--- src/rtl/rs232_frame_link_if.sv ---
// -----------------------------------------------------------------------------
// rs232_frame_link_if
//   Bundles the byte-stream, reply and frame-report signals of the RS232 frame
//   link. The link block itself uses the slave view; whatever feeds it bytes,
//   acknowledges transmissions and consumes frame reports uses the master view.
//
//   RX_DATA     8            byte from UART receiver
//   RX_VALID    1            one-cycle strobe, RX_DATA valid
//   TX_DATA     8            reply byte (ACK/NAK) to UART transmitter
//   TX_TRG      1            one-cycle write trigger to UART transmitter
//   TX_DONE     1            one-cycle strobe, UART finished sending
//   FRAME_ADDR  8*ADDR_BYTES address of the last good frame
//   FRAME_DATA  8*DATA_BYTES data of the last good frame
//   FRAME_VALID 1            one-cycle pulse, good frame delivered
//   FRAME_ERR   1            one-cycle pulse, frame rejected
//   ERR_CODE    2            01 checksum, 10 timeout; held until next rejection
//   DROP_CNT    8            saturating count of bytes dropped while busy
//
//   ADDR_BYTES / DATA_BYTES must match the parameters of the link instance.
// -----------------------------------------------------------------------------
interface rs232_frame_link_if #(
   parameter int ADDR_BYTES = 1,
   parameter int DATA_BYTES = 1
);
   logic [7:0]              RX_DATA;
   logic                    RX_VALID;
   logic [7:0]              TX_DATA;
   logic                    TX_TRG;
   logic                    TX_DONE;
   logic [8*ADDR_BYTES-1:0] FRAME_ADDR;
   logic [8*DATA_BYTES-1:0] FRAME_DATA;
   logic                    FRAME_VALID;
   logic                    FRAME_ERR;
   logic [1:0]              ERR_CODE;
   logic [7:0]              DROP_CNT;

   // Host / UART side
   modport master (
      output RX_DATA, RX_VALID, TX_DONE,
      input  TX_DATA, TX_TRG, FRAME_ADDR, FRAME_DATA, FRAME_VALID, FRAME_ERR,
             ERR_CODE, DROP_CNT
   );

   // Frame link side
   modport slave (
      input  RX_DATA, RX_VALID, TX_DONE,
      output TX_DATA, TX_TRG, FRAME_ADDR, FRAME_DATA, FRAME_VALID, FRAME_ERR,
             ERR_CODE, DROP_CNT
   );
endinterface

--- src/rtl/rs232_frame_link.sv ---
// -----------------------------------------------------------------------------
// rs232_frame_link
//   Parses the UART receive byte stream into frames of
//   [ADDR_BYTES address][DATA_BYTES data][optional XOR checksum], reports each
//   completed frame (good or rejected), then answers the host with an ACK or
//   NAK byte through the UART transmitter. An inter-byte timeout aborts stalled
//   frames; bytes arriving while a reply is in progress are dropped and counted.
//
//   CLK_50MHZ  in   main clock
//   RST        in   asynchronous reset, active-high
//   bus        rs232_frame_link_if.slave
//                   RX_DATA/RX_VALID in, TX_DATA/TX_TRG out, TX_DONE in,
//                   FRAME_ADDR/FRAME_DATA/FRAME_VALID/FRAME_ERR/ERR_CODE/DROP_CNT out
// -----------------------------------------------------------------------------
module rs232_frame_link #(
   parameter int         ADDR_BYTES   = 1,
   parameter int         DATA_BYTES   = 1,
   parameter bit         USE_CHECKSUM = 1'b1,
   parameter int         TIMEOUT_CYC  = 50000,
   parameter logic [7:0] ACK_BYTE     = 8'h06,
   parameter logic [7:0] NAK_BYTE     = 8'h15
) (
   input  logic              CLK_50MHZ,
   input  logic              RST,
   rs232_frame_link_if.slave bus
);

   localparam int AW        = 8 * ADDR_BYTES;
   localparam int DW        = 8 * DATA_BYTES;
   localparam int MAX_BYTES = (ADDR_BYTES > DATA_BYTES) ? ADDR_BYTES : DATA_BYTES;
   localparam int IDX_W     = $clog2(MAX_BYTES + 1);
   localparam int TMO_W     = $clog2(TIMEOUT_CYC + 1);

   localparam logic [IDX_W-1:0] ADDR_LAST = IDX_W'(ADDR_BYTES - 1);
   localparam logic [IDX_W-1:0] DATA_LAST = IDX_W'(DATA_BYTES - 1);
   localparam logic [TMO_W-1:0] TMO_LAST  = TMO_W'(TIMEOUT_CYC - 1);

   typedef enum logic [2:0] {
      IDLE,
      GET_ADDR,
      GET_DATA,
      GET_CSUM,
      REPORT,
      SEND,
      WAIT_TX
   } state_t;

   state_t           state_reg;
   logic [IDX_W-1:0] idx_reg;
   logic [TMO_W-1:0] tmo_reg;
   logic [7:0]       csum_reg;
   logic [AW-1:0]    addr_sh_reg;
   logic [DW-1:0]    data_sh_reg;
   logic             nak_reg;

   logic [AW-1:0]    frame_addr_reg;
   logic [DW-1:0]    frame_data_reg;
   logic             frame_valid_reg;
   logic             frame_err_reg;
   logic [1:0]       err_code_reg;
   logic [7:0]       tx_data_reg;
   logic             tx_trg_reg;
   logic [7:0]       drop_cnt_reg;

   logic [AW-1:0]    addr_shift_next;
   logic [DW-1:0]    data_shift_next;
   logic [7:0]       csum_next;
   logic             rx_drop;

   // Shadow registers shift left one byte per accepted byte; the newest byte
   // lands in the least significant lane so the first byte ends up as MSB.
   genvar gi;
   for (gi = 0; gi < ADDR_BYTES; gi++) begin : g_addr_lane
      if (gi == 0) begin : g_lsb
         assign addr_shift_next[7:0] = bus.RX_DATA;
      end else begin : g_upper
         assign addr_shift_next[8*gi +: 8] = addr_sh_reg[8*(gi-1) +: 8];
      end
   end

   for (gi = 0; gi < DATA_BYTES; gi++) begin : g_data_lane
      if (gi == 0) begin : g_lsb
         assign data_shift_next[7:0] = bus.RX_DATA;
      end else begin : g_upper
         assign data_shift_next[8*gi +: 8] = data_sh_reg[8*(gi-1) +: 8];
      end
   end

   assign csum_next = csum_reg ^ bus.RX_DATA;
   assign rx_drop   = bus.RX_VALID &&
                      (state_reg == REPORT || state_reg == SEND || state_reg == WAIT_TX);

   always_ff @(posedge CLK_50MHZ or posedge RST) begin
      if (RST) begin
         state_reg       <= IDLE;
         idx_reg         <= '0;
         tmo_reg         <= '0;
         csum_reg        <= '0;
         addr_sh_reg     <= '0;
         data_sh_reg     <= '0;
         nak_reg         <= 1'b0;
         frame_addr_reg  <= '0;
         frame_data_reg  <= '0;
         frame_valid_reg <= 1'b0;
         frame_err_reg   <= 1'b0;
         err_code_reg    <= 2'b00;
         tx_data_reg     <= 8'h00;
         tx_trg_reg      <= 1'b0;
      end else begin
         // Report and trigger outputs are single-cycle pulses.
         frame_valid_reg <= 1'b0;
         frame_err_reg   <= 1'b0;
         tx_trg_reg      <= 1'b0;

         case (state_reg)
            IDLE: begin
               idx_reg  <= '0;
               tmo_reg  <= '0;
               csum_reg <= '0;
               if (bus.RX_VALID) begin
                  addr_sh_reg <= addr_shift_next;
                  csum_reg    <= bus.RX_DATA;
                  if (ADDR_BYTES == 1) begin
                     state_reg <= GET_DATA;
                     idx_reg   <= '0;
                  end else begin
                     state_reg <= GET_ADDR;
                     idx_reg   <= IDX_W'(1);
                  end
               end
            end

            GET_ADDR, GET_DATA, GET_CSUM: begin
               if (bus.RX_VALID) begin
                  // A byte on the last timeout cycle still wins.
                  tmo_reg  <= '0;
                  csum_reg <= csum_next;
                  if (state_reg == GET_ADDR) begin
                     addr_sh_reg <= addr_shift_next;
                     if (idx_reg == ADDR_LAST) begin
                        state_reg <= GET_DATA;
                        idx_reg   <= '0;
                     end else begin
                        idx_reg <= idx_reg + IDX_W'(1);
                     end
                  end else if (state_reg == GET_DATA) begin
                     data_sh_reg <= data_shift_next;
                     if (idx_reg == DATA_LAST) begin
                        idx_reg <= '0;
                        if (USE_CHECKSUM) begin
                           state_reg <= GET_CSUM;
                        end else begin
                           state_reg       <= REPORT;
                           frame_valid_reg <= 1'b1;
                           frame_addr_reg  <= addr_sh_reg;
                           frame_data_reg  <= data_shift_next;
                           nak_reg         <= 1'b0;
                        end
                     end else begin
                        idx_reg <= idx_reg + IDX_W'(1);
                     end
                  end else begin
                     // Checksum byte: compared against XOR of address and data only.
                     state_reg <= REPORT;
                     if (bus.RX_DATA == csum_reg) begin
                        frame_valid_reg <= 1'b1;
                        frame_addr_reg  <= addr_sh_reg;
                        frame_data_reg  <= data_sh_reg;
                        nak_reg         <= 1'b0;
                     end else begin
                        frame_err_reg <= 1'b1;
                        err_code_reg  <= 2'b01;
                        nak_reg       <= 1'b1;
                     end
                  end
               end else if (tmo_reg == TMO_LAST) begin
                  state_reg     <= REPORT;
                  frame_err_reg <= 1'b1;
                  err_code_reg  <= 2'b10;
                  nak_reg       <= 1'b1;
                  tmo_reg       <= '0;
               end else begin
                  tmo_reg <= tmo_reg + TMO_W'(1);
               end
            end

            REPORT: begin
               state_reg   <= SEND;
               tx_trg_reg  <= 1'b1;
               tx_data_reg <= nak_reg ? NAK_BYTE : ACK_BYTE;
            end

            SEND: begin
               state_reg <= WAIT_TX;
            end

            WAIT_TX: begin
               if (bus.TX_DONE) begin
                  state_reg <= IDLE;
               end
            end

            default: begin
               state_reg <= IDLE;
            end
         endcase
      end
   end

   // Dropped-byte accounting survives frames; only reset clears it.
   always_ff @(posedge CLK_50MHZ or posedge RST) begin
      if (RST) begin
         drop_cnt_reg <= 8'h00;
      end else if (rx_drop && (drop_cnt_reg != 8'hFF)) begin
         drop_cnt_reg <= drop_cnt_reg + 8'd1;
      end
   end

   assign bus.TX_DATA     = tx_data_reg;
   assign bus.TX_TRG      = tx_trg_reg;
   assign bus.FRAME_ADDR  = frame_addr_reg;
   assign bus.FRAME_DATA  = frame_data_reg;
   assign bus.FRAME_VALID = frame_valid_reg;
   assign bus.FRAME_ERR   = frame_err_reg;
   assign bus.ERR_CODE    = err_code_reg;
   assign bus.DROP_CNT    = drop_cnt_reg;

endmodule

--- src/flat_wrapper.sv ---
// flat-port wrapper written by rule: the top's interface ports become plain ports
module rs232_frame_link_flat 
#(
   parameter int         ADDR_BYTES   = 1,
   parameter int         DATA_BYTES   = 1,
   parameter bit         USE_CHECKSUM = 1'b1,
   parameter int         TIMEOUT_CYC  = 50000,
   parameter logic [7:0] ACK_BYTE     = 8'h06,
   parameter logic [7:0] NAK_BYTE     = 8'h15
)
  (CLK_50MHZ, RST, bus_RX_DATA, bus_RX_VALID, bus_TX_DONE, bus_TX_DATA, bus_TX_TRG, bus_FRAME_ADDR, bus_FRAME_DATA, bus_FRAME_VALID, bus_FRAME_ERR, bus_ERR_CODE, bus_DROP_CNT);
  rs232_frame_link_if #(.ADDR_BYTES(ADDR_BYTES), .DATA_BYTES(DATA_BYTES)) bus_i ();
  input  logic CLK_50MHZ;
  input  logic RST;
  input wire logic [$bits(bus_i.RX_DATA)-1:0] bus_RX_DATA;
  input wire logic [$bits(bus_i.RX_VALID)-1:0] bus_RX_VALID;
  input wire logic [$bits(bus_i.TX_DONE)-1:0] bus_TX_DONE;
  output wire logic [$bits(bus_i.TX_DATA)-1:0] bus_TX_DATA;
  output wire logic [$bits(bus_i.TX_TRG)-1:0] bus_TX_TRG;
  output wire logic [$bits(bus_i.FRAME_ADDR)-1:0] bus_FRAME_ADDR;
  output wire logic [$bits(bus_i.FRAME_DATA)-1:0] bus_FRAME_DATA;
  output wire logic [$bits(bus_i.FRAME_VALID)-1:0] bus_FRAME_VALID;
  output wire logic [$bits(bus_i.FRAME_ERR)-1:0] bus_FRAME_ERR;
  output wire logic [$bits(bus_i.ERR_CODE)-1:0] bus_ERR_CODE;
  output wire logic [$bits(bus_i.DROP_CNT)-1:0] bus_DROP_CNT;
  assign bus_i.RX_DATA = bus_RX_DATA;
  assign bus_i.RX_VALID = bus_RX_VALID;
  assign bus_i.TX_DONE = bus_TX_DONE;
  assign bus_TX_DATA = bus_i.TX_DATA;
  assign bus_TX_TRG = bus_i.TX_TRG;
  assign bus_FRAME_ADDR = bus_i.FRAME_ADDR;
  assign bus_FRAME_DATA = bus_i.FRAME_DATA;
  assign bus_FRAME_VALID = bus_i.FRAME_VALID;
  assign bus_FRAME_ERR = bus_i.FRAME_ERR;
  assign bus_ERR_CODE = bus_i.ERR_CODE;
  assign bus_DROP_CNT = bus_i.DROP_CNT;
  rs232_frame_link #(.ADDR_BYTES(ADDR_BYTES), .DATA_BYTES(DATA_BYTES), .USE_CHECKSUM(USE_CHECKSUM), .TIMEOUT_CYC(TIMEOUT_CYC), .ACK_BYTE(ACK_BYTE), .NAK_BYTE(NAK_BYTE)) u_core (.CLK_50MHZ(CLK_50MHZ), .RST(RST), .bus(bus_i));
endmodule
--- config.mk ---
export PLATFORM = asap7
export DESIGN_NAME = rs232_frame_link_flat
export DESIGN_NICKNAME = d
export VERILOG_FILES = /design/src/rtl/rs232_frame_link_if.sv /design/src/rtl/rs232_frame_link.sv /design/src/flat_wrapper.sv
export SDC_FILE = /design/constraint.sdc
export NUM_CORES = 1
export LEC_CHECK = 0
export ABC_AREA = 1
export ABC_CLOCK_PERIOD_IN_PS = 180
export BUFFER_PORTS_ARGS = -buffer_cell BUFx4_ASAP7_75t_R
export CELL_PAD_IN_SITES_DETAIL_PLACEMENT = 0
export CELL_PAD_IN_SITES_GLOBAL_PLACEMENT = 1
export CORE_ASPECT_RATIO = 0.8
export CORE_MARGIN = 1.2
export CORE_UTILIZATION = 37
export CORNER = BC
export DETAILED_ROUTE_END_ITERATION = 10
export PLACE_DENSITY = 0.75
export SLEW_MARGIN = 10
export SYNTH_ARGS = -nofsm -noshare
export SYNTH_HDL_FRONTEND = slang
export SYNTH_SLANG_ARGS = --single-unit
export TNS_END_PERCENT = 30
--- constraint.sdc ---
# times in ps, capacitances in fF
create_clock -name CLK_50MHZ -period 180 [get_ports CLK_50MHZ]
set_input_delay 54 -clock CLK_50MHZ [delete_from_list [all_inputs] [get_ports CLK_50MHZ]]
set_output_delay 54 -clock CLK_50MHZ [all_outputs]
set_load 5 [all_outputs]
==> results.toml, run 1 <==
[status]
status = "finished, violations left"
failed_checks = "setup timing"

[finish]
nFillCells = 909
largest_reg_flops = 16
drive_above_1_share = 0.356
layout.nets = 687
fin_area_sq_um = 88.0
postLayoutCoreUtil = 0.508
antenna_cells = 0
areaGrowthSynthToFinish_pct = 32.1

[worst_setup_path]
path_buf_inv = 3
rrSetupSlack_ps = -1
crit_family = "flip-flops"
cp-start-kind = "flip-flop"
critPathKind = "flip-flop to output port"
worstPathArrival_ps = 131
slowest_stage = "DFFASRHQNx1"
cp_cell_sequence = "BUFx3 > INVx2 > BUFx6f"
required_ps = 126
max_stage_delay_ps = 44
worstPathMaxFanout = 2
end_kind = "output port"

[placed_design]
dp.final_hpwl_um = 962
placedInstanceArea_sq_um = 81.0
placement.io_buffers = 44
place.gp.congestion = 0.526

[drt]
dr_wl_m4_um = 76
drt-total-wl_um = 1260
dr.pass1.iters = 4
ant_nets = 0
drc_errors = 0
vias = 4393
via_per_inst = 5.73
wl_m2_um = 532
wl_per_cell_um = 1.65
detail_route.iter0.violations = 53
wl_m3_um = 626

[synth]
synth_largest_area_cell = "DFFASRHQNx1"
seq_area_frac_synth = 0.433
netlist_instances = 472
synth_area_sq_um = 66.6
ys_types = 29
synth_warnings = 1
yosysMostFrequentCell = "DFFASRHQNx1"
yosys.area.top_type_share = 0.433
synth-async-reset-ratio = 1.00
synth_ff_type = "DFFASRHQNx1"
synthTopCellsByCount = "DFFASRHQNx1 (76), INVx1 (75), NAND2x1 (57), NOR2x1 (56), AO21x1 (39)"
postSynthAreaPerCell_sq_um = 0.141
ys_seq_elements = 76
ys_top_cells_by_area = "DFFASRHQNx1 (43%), NAND2x1 (7.5%), NOR2x1 (7.4%)"

[worst_hold_path]
hold_path.class = "input pin to asynchronous set/reset pin"

[floorplan]
initial_utilization = 0.385
placementRows = 43
die_w_um = 17.4
dieArea_sq_um = 250
io_pins = 49
core-area_sq_um = 173
die_y_um = 14.4

[timing]
postLayoutSetupSlackWorst_ps = -4.90
hold_violations = 0
whs_ps = 5.26
period_needed_ps = 185
slew_headroom = 0.422
drv_slew = 0
tns_ps = -9.87
rsz0062_at_grt = "yes"
setup_viol = 8
skew_ps = 3.93
fmax_mhz = 5410
tightest_slew_ps = 185
min_period_over_period = 1.03

[cts]
cts_htree_levels = 3
holdBufCountCts = 0
cts_buffers = 9
clk_pin_slew_ps = 18
cts_tree = "built"
cts.sinks = 76
cts_root_buf = "BUFx4"
clock_latency_ps = 49
clock_tree.buffer_depth = 2

[pwr]
power_mw = 3.14
p_per_area_nw_per_um2 = 35700
vdd.ir_drop.worst_uv = 11700
total_leakage_power_nw = 51.3

[global_route]
grt_pass1_wl_um = 2040
grt.overflow.total = 0
grt_pass1_vias = 4243
grt_usage = 0.0629
grt_max_degree = 53

[flow_run]
drv_cap = 0
==> through the flow <==
stage                     cells  setup slack, ps
final                       766            -4.90
after detailed placement    723            -14.2
after CTS                   752            -6.86
after global placement      723            -12.4
after global routing        766            -10.8
after floorplan             550            -14.0
==> final timing paths <==
path / start / end / cells past startpoint
worst max-delay path: u_core.bus.DROP_CNT[2] / bus_DROP_CNT[2] / 3
worst min-delay path: RST / u_core.bus.DROP_CNT[7] / 2
worst max register to register: u_core.state_reg[2] / u_core.tmo_reg[3] / 6
worst min register to register: u_core.nak_reg / u_core.nak_reg / 1
max in group asynchronous: RST / u_core.tmo_reg[9] / 3
min in group CLK_50MHZ: bus_RX_DATA[4] / u_core.data_sh_reg[4] / 3
==> layout by cell type (no fill, tap or decap), drive strengths merged, types with 23 or more instances in the layout <==
cell type	n
NAND2	61
NOR2	58
NAND3	23
OAI21	28
AND3	27
TIEHI	76
DFFASRHQN	76
INV	79
BUF	148
AO21	39
==> final cells by class <==
cell class	instances	area, sq um	area share
flip-flops and latches	76	28.8	0.327
well taps	86	2.51	0.0285
tie cells	80	3.50	0.0398
clock buffers	13	1.69	0.0192
inverters	77	3.85	0.0438
multi-input cells	296	32.9	0.374
repair buffers	135	14.3	0.162
clock inverters	3	0.496	0.00563
==> kinds of logic (layout without fill, tap and decap cells) <==
group                     count (synthesis)  in the layout  synth area share
AOI/OAI and AO/OA                        83             83             0.127
xor gates and xnor gates                 21             21            0.0506
buffers and inverters                    99            228            0.0874
DFF                                      76             76             0.433
other                                     2             80           0.00131
and+or+nand+nor                         191            192             0.301
==> power breakdown <==
part           total [mW]  switching [mW]  internal, mW  leakage (nW)
logic                1.76           0.932         0.826          41.4
registers           0.893           0.125         0.768          8.28
clock network       0.492           0.241         0.251          1.64
total                3.14            1.30          1.84          51.3
==> layer usage <==
metal  global-route usage  vias up  part of all wire
M1                      -     1784                 -
M2                  0.147     2427              0.42
M3                  0.123      141              0.50
M4                 0.0220       38             0.060
M5                 0.0150        3             0.022
M6                      0        0                 0
M7                      0        -                 0
==> what timing repair did <==
action	in CTS	in global routing
gates cloned	1	0
setup endpoints to repair	48	79
setup buffers	12	14
pin swaps	3	34
resized for setup	45	51
(Power assumes the default switching activity.)
==> run 2: changes to the inputs <==
--- a/config.mk
+++ b/config.mk
@@ -7,7 +7,6 @@
 export LEC_CHECK = 0
 export ABC_AREA = 1
 export ABC_CLOCK_PERIOD_IN_PS = 180
-export BUFFER_PORTS_ARGS = -buffer_cell BUFx4_ASAP7_75t_R
 export CELL_PAD_IN_SITES_DETAIL_PLACEMENT = 0
 export CELL_PAD_IN_SITES_GLOBAL_PLACEMENT = 1
 export CORE_ASPECT_RATIO = 0.8
@@ -15,7 +14,8 @@
 export CORE_UTILIZATION = 37
 export CORNER = BC
 export DETAILED_ROUTE_END_ITERATION = 10
-export PLACE_DENSITY = 0.75
+export DONT_BUFFER_PORTS = 1
+export PLACE_DENSITY = 0.72
 export SLEW_MARGIN = 10
 export SYNTH_ARGS = -nofsm -noshare
 export SYNTH_HDL_FRONTEND = slang
==> run 2 against run 1 <==
- the run still ends with setup timing unresolved
- non-clock buffer count decreased by 69
- routed wire length down 5.2%
- clock skew down 1.0 ps
- worst setup slack worse by 0.25 ps
- power decreased by 9.5%
- worst hold slack got worse by 1.2 ps
- first-iteration DRC count up 70%
- global-route usage fell by 0.18 points
- sequential share of layout area rose by 3.4 points
- final cell count decreased by 9.0%
- via count is 5.0% lower
- clock power barely moved
- largest cell class unchanged
- largest power group unchanged
==> results.toml, run 2 (synthesis results as in run 1) <==
[status]
status = "finished, violations left"
failed_checks = "setup timing"

[placed_design]
placedInstanceArea_sq_um = 75.2
dp.cells = 665
pre_cts_slack_ps = -3.57
place.gp.congestion = 0.526
dp.final_hpwl_um = 909
placement.io_buffers = 0

[worst_hold_path]
hold_path.class = "input pin to flip-flop"

[timing]
rsz0062_at_grt = "yes"
whs_ps = 4.02
min_period_over_period = 1.03
slew_headroom = 0.713
tns_ps = -16.2
fmax_mhz = 5400
tightest_slew_ps = 91.9
hold_violations = 0
setup_viol = 11
period_needed_ps = 185
postLayoutSetupSlackWorst_ps = -5.14
drv_slew = 0
skew_ps = 2.92

[floorplan]
placementRows = 43
io_pins = 49
core-area_sq_um = 173
die_y_um = 14.4
die_w_um = 17.4
initial_utilization = 0.385
dieArea_sq_um = 250

[drt]
vias = 4175
wl_m3_um = 566
dr_wl_m4_um = 90
detail_route.iter0.violations = 90
via_per_inst = 5.99
ant_nets = 0
dr.max_layer_used = "M5"
wl_m2_um = 499
drt-total-wl_um = 1200
dr.pass1.iters = 2
drc_errors = 0
wl_per_cell_um = 1.72

[flow_run]
drv_cap = 0

[worst_setup_path]
cp-start-kind = "flip-flop"
required_ps = 126
critPathKind = "flip-flop to output port"
worstPathArrival_ps = 131
worstPathMaxFanout = 2
end_kind = "output port"

[finish]
largest_reg_flops = 16
areaGrowthSynthToFinish_pct = 19.7
antenna_cells = 0
layout.cells.non_filler = 697
drive_above_1_share = 0.259
multiInputGateArea_sq_um = 32.5
fin_area_sq_um = 79.7
final_cell_mix = "DFFASRHQNx1 (76), TIEHIx1 (76), INVx1 (64)"
regArea_sq_um = 28.8
layout.nets = 618
postLayoutCoreUtil = 0.461
nFillCells = 904

[cts]
cts_tree = "built"
clock_latency_ps = 49
cts_root_buf = "BUFx4"
clk_pin_slew_ps = 20
cts.sinks = 76
clock_tree.buffer_depth = 2
holdBufCountCts = 0
cts_buffers = 9
cts_htree_levels = 3

[pwr]
p_clk_frac = 0.173
swShare = 0.434
p_int_mw = 1.61
p_per_area_nw_per_um2 = 35700
total_leakage_power_nw = 42.1
vdd.ir_drop.worst_uv = 10000
comb_power_share = 0.510
pwr-share-seq = 0.317
power_mw = 2.84
p_sw_mw = 1.23

[global_route]
grt.overflow.total = 0
grt_pass1_wl_um = 1960
grt_pass1_vias = 3892
grt_usage = 0.0611
grt_max_degree = 25
## run 2: changes by cell type in the layout (fill, tap and decap cells not counted), moves of 3 or more
cell | before | now
BUFx6f | 35 | 9
BUFx3 | 79 | 57
BUFx4 | 23 | 9
INVx1 | 50 | 64
INVx2 | 24 | 10
BUFx4f | 7 | 0
AND2x2 | 11 | 14
AND2x4 | 4 | 1
## run 2: worst paths after layout
path                                        start  cells after the start                    end  slack [ps]
setup / recovery           u_core.bus.DROP_CNT[2]                      3        bus_DROP_CNT[2]          -5
hold / removal                     bus_RX_DATA[0]                      1  u_core.data_sh_reg[0]           4
setup reg to reg                u_core.tmo_reg[4]                      9    u_core.state_reg[1]          -3
hold reg to reg                    u_core.nak_reg                      1         u_core.nak_reg          41
max in group asynchronous                     RST                      2     u_core.tmo_reg[13]         112
min in group asynchronous                     RST                      1    u_core.state_reg[0]           6
## run 2: repair_timing
item / in CTS / in global routing
setup buffers: 4 / 11
gates resized for setup: 13 / 11
endpoints found under the setup margin: 28 / 61
pin swaps: 3 / 28
gates cloned: 1 / 0
## run 2: final cells by class
| type | count | share of cell area |
|---|---|---|
| Multi-Input combinational cell | 296 | 0.408 |
| Sequential cell | 76 | 0.361 |
| Timing Repair Buffer | 66 | 0.0790 |
| Inverter | 77 | 0.0459 |
| Tie cell | 80 | 0.0439 |
| Tap cell | 86 | 0.0315 |
| Clock buffer | 12 | 0.0196 |
| Clock inverter | 4 | 0.0106 |
## run 2: worst max-delay path: stages, from the launching register on
cell and delay (ps):
DFFASRHQNx1 45, BUFx3 18, INVx2 6, BUFx6f 13
## run 2: per-layer routing
metal | up-vias | global-route usage
M4 | 41 | 0.0238
M3 | 152 | 0.116
M6 | 0 | 0
M7 | - | 0
M5 | 0 | 0.0189
M2 | 2336 | 0.140
M1 | 1646 | -
## run 2: power groups by stage
stage	clock [mW]	sequential [mW]	combinational (mW)
floorplan	0	0.902	1.25
global placement	0	0.915	1.34
detailed placement	0	0.916	1.35
CTS	0.503	0.902	1.40
global route	0.520	0.912	1.52
finish	0.492	0.902	1.45
==> run 3: changes to the inputs <==
--- a/config.mk
+++ b/config.mk
@@ -7,12 +7,14 @@
 export LEC_CHECK = 0
 export ABC_AREA = 1
 export ABC_CLOCK_PERIOD_IN_PS = 180
+export CAP_MARGIN = 20
 export CELL_PAD_IN_SITES_DETAIL_PLACEMENT = 0
 export CELL_PAD_IN_SITES_GLOBAL_PLACEMENT = 1
 export CORE_ASPECT_RATIO = 0.8
 export CORE_MARGIN = 1.2
 export CORE_UTILIZATION = 37
 export CORNER = BC
+export CTS_BUF_LIST = BUFx16f_ASAP7_75t_R
 export DETAILED_ROUTE_END_ITERATION = 10
 export DONT_BUFFER_PORTS = 1
 export PLACE_DENSITY = 0.72
==> constraint.sdc (replaced) <==
# times in ps, capacitances in fF
create_clock -name CLK_50MHZ -period 180 [get_ports CLK_50MHZ]
set_input_delay 18 -clock CLK_50MHZ [delete_from_list [all_inputs] [get_ports CLK_50MHZ]]
set_output_delay 18 -clock CLK_50MHZ [all_outputs]
set_load 5 [all_outputs]
==> run 3 against run 2 <==
- the flow now finishes without violations
- via count up 3.3%
- power grew 10%
- clock-buffer cell count is 3 lower
- highest routed layer unchanged
- routed wire length is 6.9% higher
- clock power increased by 60%
- core utilization up 1.5 points
- combinational power about the same
- critical path depth is 4 higher
- worst hold slack better by 1.5 ps
- fmax rose by 3.2%
==> results.toml, run 3 (synthesis results as in run 1) <==
[timing]
tightest_slew_ps = 66.2
slew_headroom = 0.793
whs_ps = 5.51
min_period_over_period = 0.997
hold_violations = 0
skew_ps = 3.83
period_needed_ps = 179
drv_slew = 0
rsz0062_at_grt = "yes"
setup_viol = 0
fmax_mhz = 5570

[global_route]
grt_pass1_vias = 4049
grt_max_degree = 21
grt_usage = 0.0640
grt.overflow.total = 0
grt_pass1_wl_um = 2050

[placed_design]
dp.final_hpwl_um = 931
placement.io_buffers = 0
place.gp.congestion = 0.529
placedInstanceArea_sq_um = 74.6

[floorplan]
die_w_um = 17.4
placementRows = 43
initial_utilization = 0.385
dieArea_sq_um = 250
core-area_sq_um = 173
io_pins = 49
die_y_um = 14.4

[worst_setup_path]
cp_cell_sequence = "NOR2x1 > NAND2x2 > NOR2x1 > NAND2x2 > NAND2x2 > NAND2x2 > AND3x4"
max_stage_delay_ps = 44
cp.depth = 7
path_buf_inv = 0
crit_family = "simple AND/OR/NAND/NOR gates"
critPathKind = "flip-flop to flip-flop"
required_ps = 203
cp-start-kind = "flip-flop"
worstPathMaxFanout = 7
worstPathArrival_ps = 203
crit_top_cell = "NAND2x2"
r2r_cells = 7
end_kind = "flip-flop"
slowest_stage = "DFFASRHQNx1"

[flow_run]
drv_cap = 0

[drt]
wl_per_cell_um = 1.79
drt-total-wl_um = 1280
wl_m2_um = 535
dr.pass1.iters = 3
ant_nets = 0
via_per_inst = 6.04
drc_errors = 0
dr_wl_m4_um = 90
vias = 4311
detail_route.iter0.violations = 82
wl_m3_um = 611

[cts]
cts_root_buf = "BUFx16f"
cts.sinks = 76
cts_htree_levels = 3
clk_pin_slew_ps = 11
clock_tree.buffer_depth = 2
cts_tree = "built"
clock_latency_ps = 38
cts_buffers = 9

[status]
status = "completed"

[pwr]
vdd.ir_drop.worst_uv = 11400
total_leakage_power_nw = 44.7
power_mw = 3.14
p_per_area_nw_per_um2 = 38100

[finish]
antenna_cells = 0
drive_above_1_share = 0.264
fin_area_sq_um = 82.3
final_cell_mix = "DFFASRHQNx1 (76), TIEHIx1 (76), INVx1 (72)"
areaGrowthSynthToFinish_pct = 23.5
largest_reg_flops = 16
layout.nets = 635

[worst_hold_path]
hold_path_depth = 3
hold_path.class = "input pin to flip-flop"
run 3: cell count changes in the layout (fill, tap and decap cells not counted), moves of 2 or more:
| cell | delta |
|---|---|
| BUFx12 | -2 |
| BUFx16f | +9 |
| BUFx2 | +21 |
| BUFx3 | -6 |
| BUFx4 | -9 |
| INVx1 | +8 |
| INVx2 | -7 |
| INVx3 | +3 |
run 3: per-stage QoR:
step	worst slack [ps]	TNS (ps)	utilization	std cells
2_1_floorplan	-14.0	-143	-	550
6_report	0.616	0	0.475	714
4_1_cts	-2.11	-4.15	0.463	699
3_3_place_gp	-3.08	-18.0	0.431	659
5_1_grt	-4.76	-61.1	0.475	714
3_5_place_dp	-6.05	-47.2	0.431	659
run 3: worst min-delay path, stage by stage:
cell and delay [ps]:
BUFx2 10, BUFx2 13, AO21x1 15
run 3: cell type report:
type	count	area, sq um
fill	893	90.8
tie	80	3.50
clock buffer	9	2.89
multi-input combinational	296	32.6
sequential	76	28.8
tap	86	2.51
clock inverter	7	0.816
inverter	77	3.53
timing repair buffer	83	7.57
run 3: path summary, 6_finish.rpt:
| kind | start | endpoint | slack [ps] |
|---|---|---|---|
| min reg2reg | u_core.nak_reg | u_core.nak_reg | 40 |
| min in group asynchronous | RST | u_core.tmo_reg[15] | 11 |
| max reg2reg | u_core.tmo_reg[0] | u_core.tmo_reg[3] | 0.6 |
| min | bus_RX_DATA[4] | u_core.data_sh_reg[4] | 6 |
| max | u_core.tmo_reg[0] | u_core.tmo_reg[3] | 0.6 |
| max in group asynchronous | RST | u_core.state_reg[0] | 137 |
run 3: repair_timing:
action | CTS | global route
setup endpoints to repair | 35 | 44
hold endpoints to repair | 39 | 0
pin swaps | 5 | 25
cloned | 1 | 3
setup buffers | 2 | 12
hold buffers | 21 | 0
gates resized for setup | 3 | 18
run 3: metal layers:
metal  vias to the layer above  global-route usage  share of wire
M3                         191               0.124           0.48
M4                          42              0.0240          0.070
M7                           -                   0              0
M5                           0              0.0189          0.034
M1                        1680                   -              -
M6                           0                   0              0
M2                        2398               0.147           0.42
run 3: where the power goes:
part           total [mW]  leakage [nW]  internal [mW]  switching (mW)
sequential          0.902          8.28          0.774           0.128
clock               0.789          3.39          0.477           0.312
combinational        1.44          33.0          0.588           0.856
total                3.14          44.7           1.84            1.30
